`config.mk`:
```
export PLATFORM = asap7
export DESIGN_NAME = dmem_ctrl_flat
export DESIGN_NICKNAME = d
export VERILOG_FILES = /design/src/rtl/dmem_pkg.sv /design/src/rtl/dmem_if.sv /design/src/rtl/dmem_lane.sv /design/src/rtl/dmem_ctrl.sv /design/src/flat_wrapper.sv
export SDC_FILE = /design/constraint.sdc
export NUM_CORES = 1
export LEC_CHECK = 0
export BUFFER_PORTS_ARGS = -buffer_cell BUFx2_ASAP7_75t_R
export CAP_MARGIN = 10
export CELL_PAD_IN_SITES_DETAIL_PLACEMENT = 0
export CELL_PAD_IN_SITES_GLOBAL_PLACEMENT = 2
export CORE_MARGIN = 2
export CORE_UTILIZATION = 35
export CORNER = TC
export CTS_CLUSTER_DIAMETER = 15
export DETAILED_ROUTE_END_ITERATION = 10
export HOLD_SLACK_MARGIN = 2.0
export PLACE_DENSITY_LB_ADDON = 0.1
export RECOVER_POWER = 25
export SYNTH_ARGS = -nofsm -noshare
export SYNTH_HDL_FRONTEND = slang
export SYNTH_SLANG_ARGS = --single-unit
```
`constraint.sdc`:
```
# times in ps, capacitances in fF
create_clock -name clock -period 330 [get_ports clock]
set_clock_uncertainty 15 [all_clocks]
set_input_delay 33 -clock clock [delete_from_list [all_inputs] [get_ports clock]]
set_output_delay 33 -clock clock [all_outputs]
set_load 2 [all_outputs]
```
`src/rtl/dmem_pkg.sv`:
```
// dmem_pkg: shared definitions for the data-memory controller.
//   SZ_B / SZ_H / SZ_W : access size encodings (2'b11 is treated as a word)
//   state_t            : controller sequencing states
//   isMisaligned()     : alignment check for a core access
package dmem_pkg;

  localparam logic [1:0] SZ_B = 2'b00;
  localparam logic [1:0] SZ_H = 2'b01;
  localparam logic [1:0] SZ_W = 2'b10;

  typedef enum logic [2:0] {
    IDLE,
    RD_ISSUE,
    RD_DATA,
    RMW_ISSUE,
    RMW_DATA,
    WR,
    DONE
  } state_t;

  // Halves need an even address; words (and the 2'b11 encoding) need the
  // low two bits clear. Bytes are always aligned.
  function automatic logic isMisaligned(input logic [1:0] size, input logic [1:0] lane);
    if (size == SZ_B)
      return 1'b0;
    else if (size == SZ_H)
      return lane[0];
    else
      return (lane != 2'b00);
  endfunction

endpackage

```
`src/rtl/dmem_if.sv`:
```
// dmem_if: bundles the core port, the debug/loader port and the memory port
// of the data-memory controller.
//   c_*  : core MEM-stage request/response (byte addressed, any size)
//   d_*  : debug/loader request/response (word only)
//   m_*  : single-ported word-addressed data memory
// Modports: slave = controller view, master = system view (core, debug, memory).
interface dmem_if #(
  parameter int DEPTH = 64
);
  localparam int AW = $clog2(DEPTH);

  logic          c_req;
  logic          c_we;
  logic [1:0]    c_size;
  logic          c_unsigned;
  logic [31:0]   c_addr;
  logic [31:0]   c_wdata;
  logic [31:0]   c_rdata;
  logic          c_done;
  logic          c_misalign;
  logic          c_stall;

  logic          d_req;
  logic          d_we;
  logic [31:0]   d_addr;
  logic [31:0]   d_wdata;
  logic [31:0]   d_rdata;
  logic          d_done;

  logic [AW-1:0] m_addr;
  logic          m_re;
  logic          m_we;
  logic [31:0]   m_wdata;
  logic [31:0]   m_rdata;

  modport slave (
    input  c_req, c_we, c_size, c_unsigned, c_addr, c_wdata,
    output c_rdata, c_done, c_misalign, c_stall,
    input  d_req, d_we, d_addr, d_wdata,
    output d_rdata, d_done,
    output m_addr, m_re, m_we, m_wdata,
    input  m_rdata
  );

  modport master (
    output c_req, c_we, c_size, c_unsigned, c_addr, c_wdata,
    input  c_rdata, c_done, c_misalign, c_stall,
    output d_req, d_we, d_addr, d_wdata,
    input  d_rdata, d_done,
    input  m_addr, m_re, m_we, m_wdata,
    output m_rdata
  );

endinterface

```
`src/rtl/dmem_lane.sv`:
```
// dmem_lane: purely combinational byte-lane logic (little-endian).
//   lane_i       : byte address bits [1:0] of the access
//   size_i       : access size (SZ_B / SZ_H / word)
//   uns_i        : zero-extend instead of sign-extend on loads
//   memWord_i    : word read from memory
//   storeData_i  : right-aligned store data
//   loadData_o   : extracted and extended load result
//   mergedWord_o : memWord_i with the store field inserted at its lane
module dmem_lane
  import dmem_pkg::*;
(
  input  logic [1:0]  lane_i,
  input  logic [1:0]  size_i,
  input  logic        uns_i,
  input  logic [31:0] memWord_i,
  input  logic [31:0] storeData_i,
  output logic [31:0] loadData_o,
  output logic [31:0] mergedWord_o
);

  logic [7:0]  byteVal;
  logic [15:0] halfVal;

  // Load path: pick the byte/half at the lane and extend it to 32 bits.
  always_comb begin
    byteVal    = memWord_i[{lane_i, 3'b000} +: 8];
    halfVal    = memWord_i[{lane_i[1], 4'b0000} +: 16];
    loadData_o = memWord_i;
    if (size_i == SZ_B)
      loadData_o = {{24{byteVal[7] & ~uns_i}}, byteVal};
    else if (size_i == SZ_H)
      loadData_o = {{16{halfVal[15] & ~uns_i}}, halfVal};
  end

  // Store path: overwrite only the addressed lane, keep the rest of the word.
  always_comb begin
    mergedWord_o = memWord_i;
    if (size_i == SZ_B)
      mergedWord_o[{lane_i, 3'b000} +: 8] = storeData_i[7:0];
    else if (size_i == SZ_H)
      mergedWord_o[{lane_i[1], 4'b0000} +: 16] = storeData_i[15:0];
    else
      mergedWord_o = storeData_i;
  end

endmodule

```
`src/rtl/dmem_ctrl.sv`:
```
// dmem_ctrl: data-memory controller shared by the core and a debug/loader port.
// Round-robin arbitration in IDLE, sub-word load extraction, read-modify-write
// for sub-word stores and rejection of misaligned core accesses.
//   clock : rising-edge clock
//   reset : asynchronous, active-low reset
//   bus   : dmem_if slave modport (core, debug and memory signals)
module dmem_ctrl
  import dmem_pkg::*;
#(
  parameter int DEPTH = 64
) (
  input  logic   clock,
  input  logic   reset,
  dmem_if.slave  bus
);

  localparam int AW = $clog2(DEPTH);

  state_t        state_q;
  logic          lastDbg_q;
  logic          isDbg_q;
  logic          uns_q;
  logic [1:0]    size_q;
  logic [1:0]    lane_q;
  logic [AW-1:0] mAddr_q;
  logic [31:0]   storeData_q;
  logic [31:0]   mWdata_q;
  logic [31:0]   cRdata_q;
  logic [31:0]   dRdata_q;
  logic          cDone_q;
  logic          dDone_q;
  logic          misalign_q;
  logic          mRe_q;
  logic          mWe_q;

  logic          pickCore;
  logic          pickDbg;
  logic          selWe;
  logic          selUns;
  logic          selMis;
  logic [1:0]    selSize;
  logic [31:0]   selAddr;
  logic [31:0]   selWdata;
  logic [31:0]   loadVal;
  logic [31:0]   mergedVal;
  logic          unusedAddrBits;

  // On a tie the port that was not granted last wins.
  always_comb begin
    pickCore = 1'b0;
    pickDbg  = 1'b0;
    if (bus.c_req && bus.d_req) begin
      if (lastDbg_q)
        pickCore = 1'b1;
      else
        pickDbg = 1'b1;
    end else if (bus.c_req) begin
      pickCore = 1'b1;
    end else if (bus.d_req) begin
      pickDbg = 1'b1;
    end
  end

  // Debug accesses are always full words and never misaligned.
  always_comb begin
    selWe    = pickDbg ? bus.d_we    : bus.c_we;
    selSize  = pickDbg ? SZ_W        : bus.c_size;
    selUns   = pickDbg ? 1'b0        : bus.c_unsigned;
    selAddr  = pickDbg ? bus.d_addr  : bus.c_addr;
    selWdata = pickDbg ? bus.d_wdata : bus.c_wdata;
    selMis   = pickCore && isMisaligned(bus.c_size, bus.c_addr[1:0]);
  end

  // Address bits above the memory index wrap around.
  assign unusedAddrBits = ^selAddr[31:AW+2];

  dmem_lane uLane (
    .lane_i       (lane_q),
    .size_i       (size_q),
    .uns_i        (uns_q),
    .memWord_i    (bus.m_rdata),
    .storeData_i  (storeData_q),
    .loadData_o   (loadVal),
    .mergedWord_o (mergedVal)
  );

  // Strobes and done pulses are set on the transition into the state that
  // owns them, so every output is a plain register decoded from state.
  always_ff @(posedge clock or negedge reset) begin
    if (!reset) begin
      state_q     <= IDLE;
      lastDbg_q   <= 1'b1;
      isDbg_q     <= 1'b0;
      uns_q       <= 1'b0;
      size_q      <= SZ_B;
      lane_q      <= 2'b00;
      mAddr_q     <= '0;
      storeData_q <= '0;
      mWdata_q    <= '0;
      cRdata_q    <= '0;
      dRdata_q    <= '0;
      cDone_q     <= 1'b0;
      dDone_q     <= 1'b0;
      misalign_q  <= 1'b0;
      mRe_q       <= 1'b0;
      mWe_q       <= 1'b0;
    end else begin
      cDone_q    <= 1'b0;
      dDone_q    <= 1'b0;
      misalign_q <= 1'b0;
      mRe_q      <= 1'b0;
      mWe_q      <= 1'b0;
      case (state_q)
        IDLE: begin
          if (pickCore || pickDbg) begin
            isDbg_q     <= pickDbg;
            lastDbg_q   <= pickDbg;
            uns_q       <= selUns;
            size_q      <= selSize;
            lane_q      <= selAddr[1:0];
            storeData_q <= selWdata;
            mAddr_q     <= selAddr[AW+1:2];
            if (selMis) begin
              cRdata_q   <= '0;
              cDone_q    <= 1'b1;
              misalign_q <= 1'b1;
              state_q    <= DONE;
            end else if (!selWe) begin
              mRe_q   <= 1'b1;
              state_q <= RD_ISSUE;
            end else if (selSize == SZ_B || selSize == SZ_H) begin
              mRe_q   <= 1'b1;
              state_q <= RMW_ISSUE;
            end else begin
              mWe_q    <= 1'b1;
              mWdata_q <= selWdata;
              state_q  <= WR;
            end
          end
        end
        RD_ISSUE: state_q <= RD_DATA;
        RD_DATA: begin
          if (isDbg_q)
            dRdata_q <= loadVal;
          else
            cRdata_q <= loadVal;
          cDone_q <= ~isDbg_q;
          dDone_q <= isDbg_q;
          state_q <= DONE;
        end
        RMW_ISSUE: state_q <= RMW_DATA;
        RMW_DATA: begin
          mWdata_q <= mergedVal;
          mWe_q    <= 1'b1;
          state_q  <= WR;
        end
        WR: begin
          cDone_q <= ~isDbg_q;
          dDone_q <= isDbg_q;
          state_q <= DONE;
        end
        DONE:    state_q <= IDLE;
        default: state_q <= IDLE;
      endcase
    end
  end

  assign bus.c_rdata    = cRdata_q;
  assign bus.c_done     = cDone_q;
  assign bus.c_misalign = misalign_q;
  assign bus.c_stall    = bus.c_req & ~cDone_q;
  assign bus.d_rdata    = dRdata_q;
  assign bus.d_done     = dDone_q;
  assign bus.m_addr     = mAddr_q;
  assign bus.m_re       = mRe_q;
  assign bus.m_we       = mWe_q;
  assign bus.m_wdata    = mWdata_q;

endmodule
```
`src/flat_wrapper.sv`:
```
// flat-port wrapper written by rule: the top's interface ports become plain ports
module dmem_ctrl_flat import dmem_pkg::*;
#(
  parameter int DEPTH = 64
)
  (clock, reset, bus_c_req, bus_c_we, bus_c_size, bus_c_unsigned, bus_c_addr, bus_c_wdata, bus_c_rdata, bus_c_done, bus_c_misalign, bus_c_stall, bus_d_req, bus_d_we, bus_d_addr, bus_d_wdata, bus_d_rdata, bus_d_done, bus_m_addr, bus_m_re, bus_m_we, bus_m_wdata, bus_m_rdata);
  dmem_if #(.DEPTH(DEPTH)) bus_i ();
  input  logic clock;
  input  logic reset;
  input wire logic [$bits(bus_i.c_req)-1:0] bus_c_req;
  input wire logic [$bits(bus_i.c_we)-1:0] bus_c_we;
  input wire logic [$bits(bus_i.c_size)-1:0] bus_c_size;
  input wire logic [$bits(bus_i.c_unsigned)-1:0] bus_c_unsigned;
  input wire logic [$bits(bus_i.c_addr)-1:0] bus_c_addr;
  input wire logic [$bits(bus_i.c_wdata)-1:0] bus_c_wdata;
  output wire logic [$bits(bus_i.c_rdata)-1:0] bus_c_rdata;
  output wire logic [$bits(bus_i.c_done)-1:0] bus_c_done;
  output wire logic [$bits(bus_i.c_misalign)-1:0] bus_c_misalign;
  output wire logic [$bits(bus_i.c_stall)-1:0] bus_c_stall;
  input wire logic [$bits(bus_i.d_req)-1:0] bus_d_req;
  input wire logic [$bits(bus_i.d_we)-1:0] bus_d_we;
  input wire logic [$bits(bus_i.d_addr)-1:0] bus_d_addr;
  input wire logic [$bits(bus_i.d_wdata)-1:0] bus_d_wdata;
  output wire logic [$bits(bus_i.d_rdata)-1:0] bus_d_rdata;
  output wire logic [$bits(bus_i.d_done)-1:0] bus_d_done;
  output wire logic [$bits(bus_i.m_addr)-1:0] bus_m_addr;
  output wire logic [$bits(bus_i.m_re)-1:0] bus_m_re;
  output wire logic [$bits(bus_i.m_we)-1:0] bus_m_we;
  output wire logic [$bits(bus_i.m_wdata)-1:0] bus_m_wdata;
  input wire logic [$bits(bus_i.m_rdata)-1:0] bus_m_rdata;
  assign bus_i.c_req = bus_c_req;
  assign bus_i.c_we = bus_c_we;
  assign bus_i.c_size = bus_c_size;
  assign bus_i.c_unsigned = bus_c_unsigned;
  assign bus_i.c_addr = bus_c_addr;
  assign bus_i.c_wdata = bus_c_wdata;
  assign bus_c_rdata = bus_i.c_rdata;
  assign bus_c_done = bus_i.c_done;
  assign bus_c_misalign = bus_i.c_misalign;
  assign bus_c_stall = bus_i.c_stall;
  assign bus_i.d_req = bus_d_req;
  assign bus_i.d_we = bus_d_we;
  assign bus_i.d_addr = bus_d_addr;
  assign bus_i.d_wdata = bus_d_wdata;
  assign bus_d_rdata = bus_i.d_rdata;
  assign bus_d_done = bus_i.d_done;
  assign bus_m_addr = bus_i.m_addr;
  assign bus_m_re = bus_i.m_re;
  assign bus_m_we = bus_i.m_we;
  assign bus_m_wdata = bus_i.m_wdata;
  assign bus_i.m_rdata = bus_m_rdata;
  dmem_ctrl #(.DEPTH(DEPTH)) u_core (.clock(clock), .reset(reset), .bus(bus_i));
endmodule
```
==> impl_metrics.tcl <==
set metrics [dict create \
    die_x_um 24.2 \
    crit_path_start_kind "flip-flop" \
    worstReg2RegEnd "u_core.bus.m_wdata[18]" \
    n_fill_cell 2322 \
    dp_hpwl_mm 3.62 \
    min_from "bus_d_wdata[15]" \
    ff2ff_setup_slack_ps 13 \
    io_pins 277 \
    rr_worst_depth 6 \
    io_buffers 228 \
    antenna_cells 0 \
    grt_usage_pct 9.55 \
    endpoint "u_core.bus.m_wdata[18]" \
    r2r-start "u_core.lastDbg_q" \
    die_h_um 24.2 \
    tightest_slew_ps 193 \
    routed_wl_mm 4.74 \
    startpoint "u_core.lastDbg_q" \
    worst-path-max-fanout 26 \
    cts-root-buf "BUFx4" \
    slew_headroom_pct 39.6 \
    crit_path_end_kind "flip-flop" \
    rsz0062_at_grt "false" \
    drc 0 \
    clock_latency_ps 88 \
    numCtsBuffers 17 \
    rows 74 \
    synth_ff_type "DFFASRHQNx1" \
    yosys.area.top_type "DFFASRHQNx1" \
    layout_min_cycle_time_ps 317 \
    min_period_over_period_pct 96.1 \
    clkSinkCount 149 \
    hold_viol 0 \
    drv_cap 0 \
    syn_area_per_cell_um2 0.130 \
    yosysWarnings 1 \
    drv_slew 0 \
    min_path_type "input port to flip-flop" \
    async_reset_ff_share_pct 100 \
    area_growth_syn_to_layout_pct 28.9 \
    path_class "flip-flop to flip-flop" \
    total_power_uw 3940 \
    first_pass_iters 4 \
    power.leakage_uw 0.135 \
    netlist.area_leader.share_pct 39.4 \
    setup_violations 0 \
    ys_types 40 \
    grt_pass1_vias 11244 \
    overflow 0 \
    route.vias.total 12333 \
    avgViaCountPerCell 6.97 \
    drt_iter0_drc 305 \
    place_inst 1585 \
    outcome "finished clean" \
    synth_area_um2 143 \
    synth_seq_cells 149 \
    final_cell_area_um2 185 \
    place_congestion 0.593 \
    finalNonFillerCells 1769 \
    wl_per_cell_um 2.68 \
    coreArea_um2 402 \
    grt_max_degree 50 \
    htree_num_levels 4 \
    worstPathArrival_ps 382 \
    clk_path_buf_depth 2 \
    route.m3.wl_mm 2.24 \
    grt_pass1_wl_mm 6.93 \
    peakVddDrop_mv 4.61 \
    wl_m2_mm 1.93 \
    pwr_density_cell_mw_per_mm2 21300 \
    dieArea_um2 587 \
    finalNetCount 1777 \
    final_common_cell "BUFx2" \
    start_util_pct 35.6 \
    syn_inst 1102 \
    ys_seq_area_share_pct 39.4 \
    drtAntennaViolNets 0 \
    postPlaceCellArea_um2 168 \
    synth_top_cells_by_area "DFFASRHQNx1, AO21x1, AND2x2" \
    cts_tree "built" \
    clock.fmax_mhz 3150 \
    fin_setup_tns_ps 0 \
    drive_gt1_share_pct 47.5 \
    route.m4.wl_um 371 \
    final_cell_mix "BUFx2, AO21x1, INVx1, DFFASRHQNx1, TIEHIx1" \
    cts.reportedPaths.clkPinSlew_ps 18 \
    crit_required_ps 395 \
]
==> metrics by stage <==
stage	util [%]	setup slack, ps	hold slack (ps)
6_report	45.9	12.7	7.33
5_1_grt	45.9	0.189	2.83
4_1_cts	45.8	3.39	2.47
3_5_place_dp	41.8	6.88	33.7
3_3_place_gp	41.8	8.38	34.9
2_1_floorplan	-	33.5	-8.67
==> registers in the layout (all words and copies together), names as in the netlist, 2 cells and up <==
| name | flops |
|---|---|
| u_core.bus.d_rdata | 32 |
| u_core.bus.c_rdata | 32 |
| u_core.lane_q | 2 |
| u_core.state_q | 3 |
| u_core.storeData_q | 32 |
| u_core.bus.m_wdata | 32 |
| u_core.size_q | 2 |
| u_core.bus.m_addr | 6 |
==> worst max-delay path, stage by stage (launching register included) <==
cell         delay (ps)
DFFASRHQNx1          69
BUFx3                44
OA21x2               66
AND2x2               37
OR3x1                28
BUFx2                20
AO31x2               20
==> worst min path at each step <==
stage | end | depth (start not counted) | slack [ps]
finish | u_core.storeData_q[15] | 4 | 7
global route | u_core.bus.d_rdata[8] | 4 | 3
CTS | u_core.storeData_q[28] | 4 | 2
detailed placement | u_core.bus.d_rdata[13] | 1 | 34
global placement | u_core.bus.d_rdata[13] | 1 | 35
floorplan | u_core.lastDbg_q | 0 | -9
==> metal layers <==
layer / up-vias / part of all wire [%] / global-route usage, %
M4: 146 / 7.8 / 2.87
M5: 0 / 4.3 / 2.85
M2: 6898 / 41 / 21.8
M7: - / 0 / 0
M6: 0 / 0 / 0
M1: 4607 / - / -
M3: 682 / 47 / 19.0
==> Yosys cell counts (15+ instances only) <==
master,number
AND2x2,111
AO22x1,18
OA211x2,55
BUFx2,68
NOR2x1,27
OR3x1,57
DFFASRHQNx1,149
INVx1,163
OA21x2,72
BUFx3,16
AND3x1,15
AO21x1,178
NAND2x1,31
==> repair_timing <==
item / in CTS / in global routing
setup buffers: 0 / 8
hold buffers: 144 / 0
resized for setup: 0 / 1
endpoints found under the hold margin: 254 / 0
setup endpoints to repair: 0 / 67
==> kinds of logic (layout without fill, tap and decap cells) <==
| logic type | after synthesis | in the layout | share of synthesized area, % |
|---|---|---|---|
| AND/OR/NAND/NOR | 288 | 288 | 18.8 |
| buffers and inverters | 259 | 630 | 10.6 |
| AO/OA/AOI/OAI | 405 | 405 | 31.1 |
| flip-flops | 149 | 149 | 39.4 |
| other | 1 | 149 | 0.0305 |
==> report_power, final <==
group / internal (uW) / switching, uW
clock network: 295 / 221
registers: 905 / 115
logic: 1150 / 1250
==> final cells by class <==
type	count	area (um2)	share of cell area (%)
multi-input combinational	693	71.6	38.7
tie	149	6.52	3.53
tap	148	4.32	2.34
sequential	149	56.5	30.6
timing repair buffer	432	33.2	18.0
clock buffer	23	4.53	2.45
inverter	166	7.30	3.95
clock inverter	9	0.758	0.410
(Power assumes the default switching activity.)
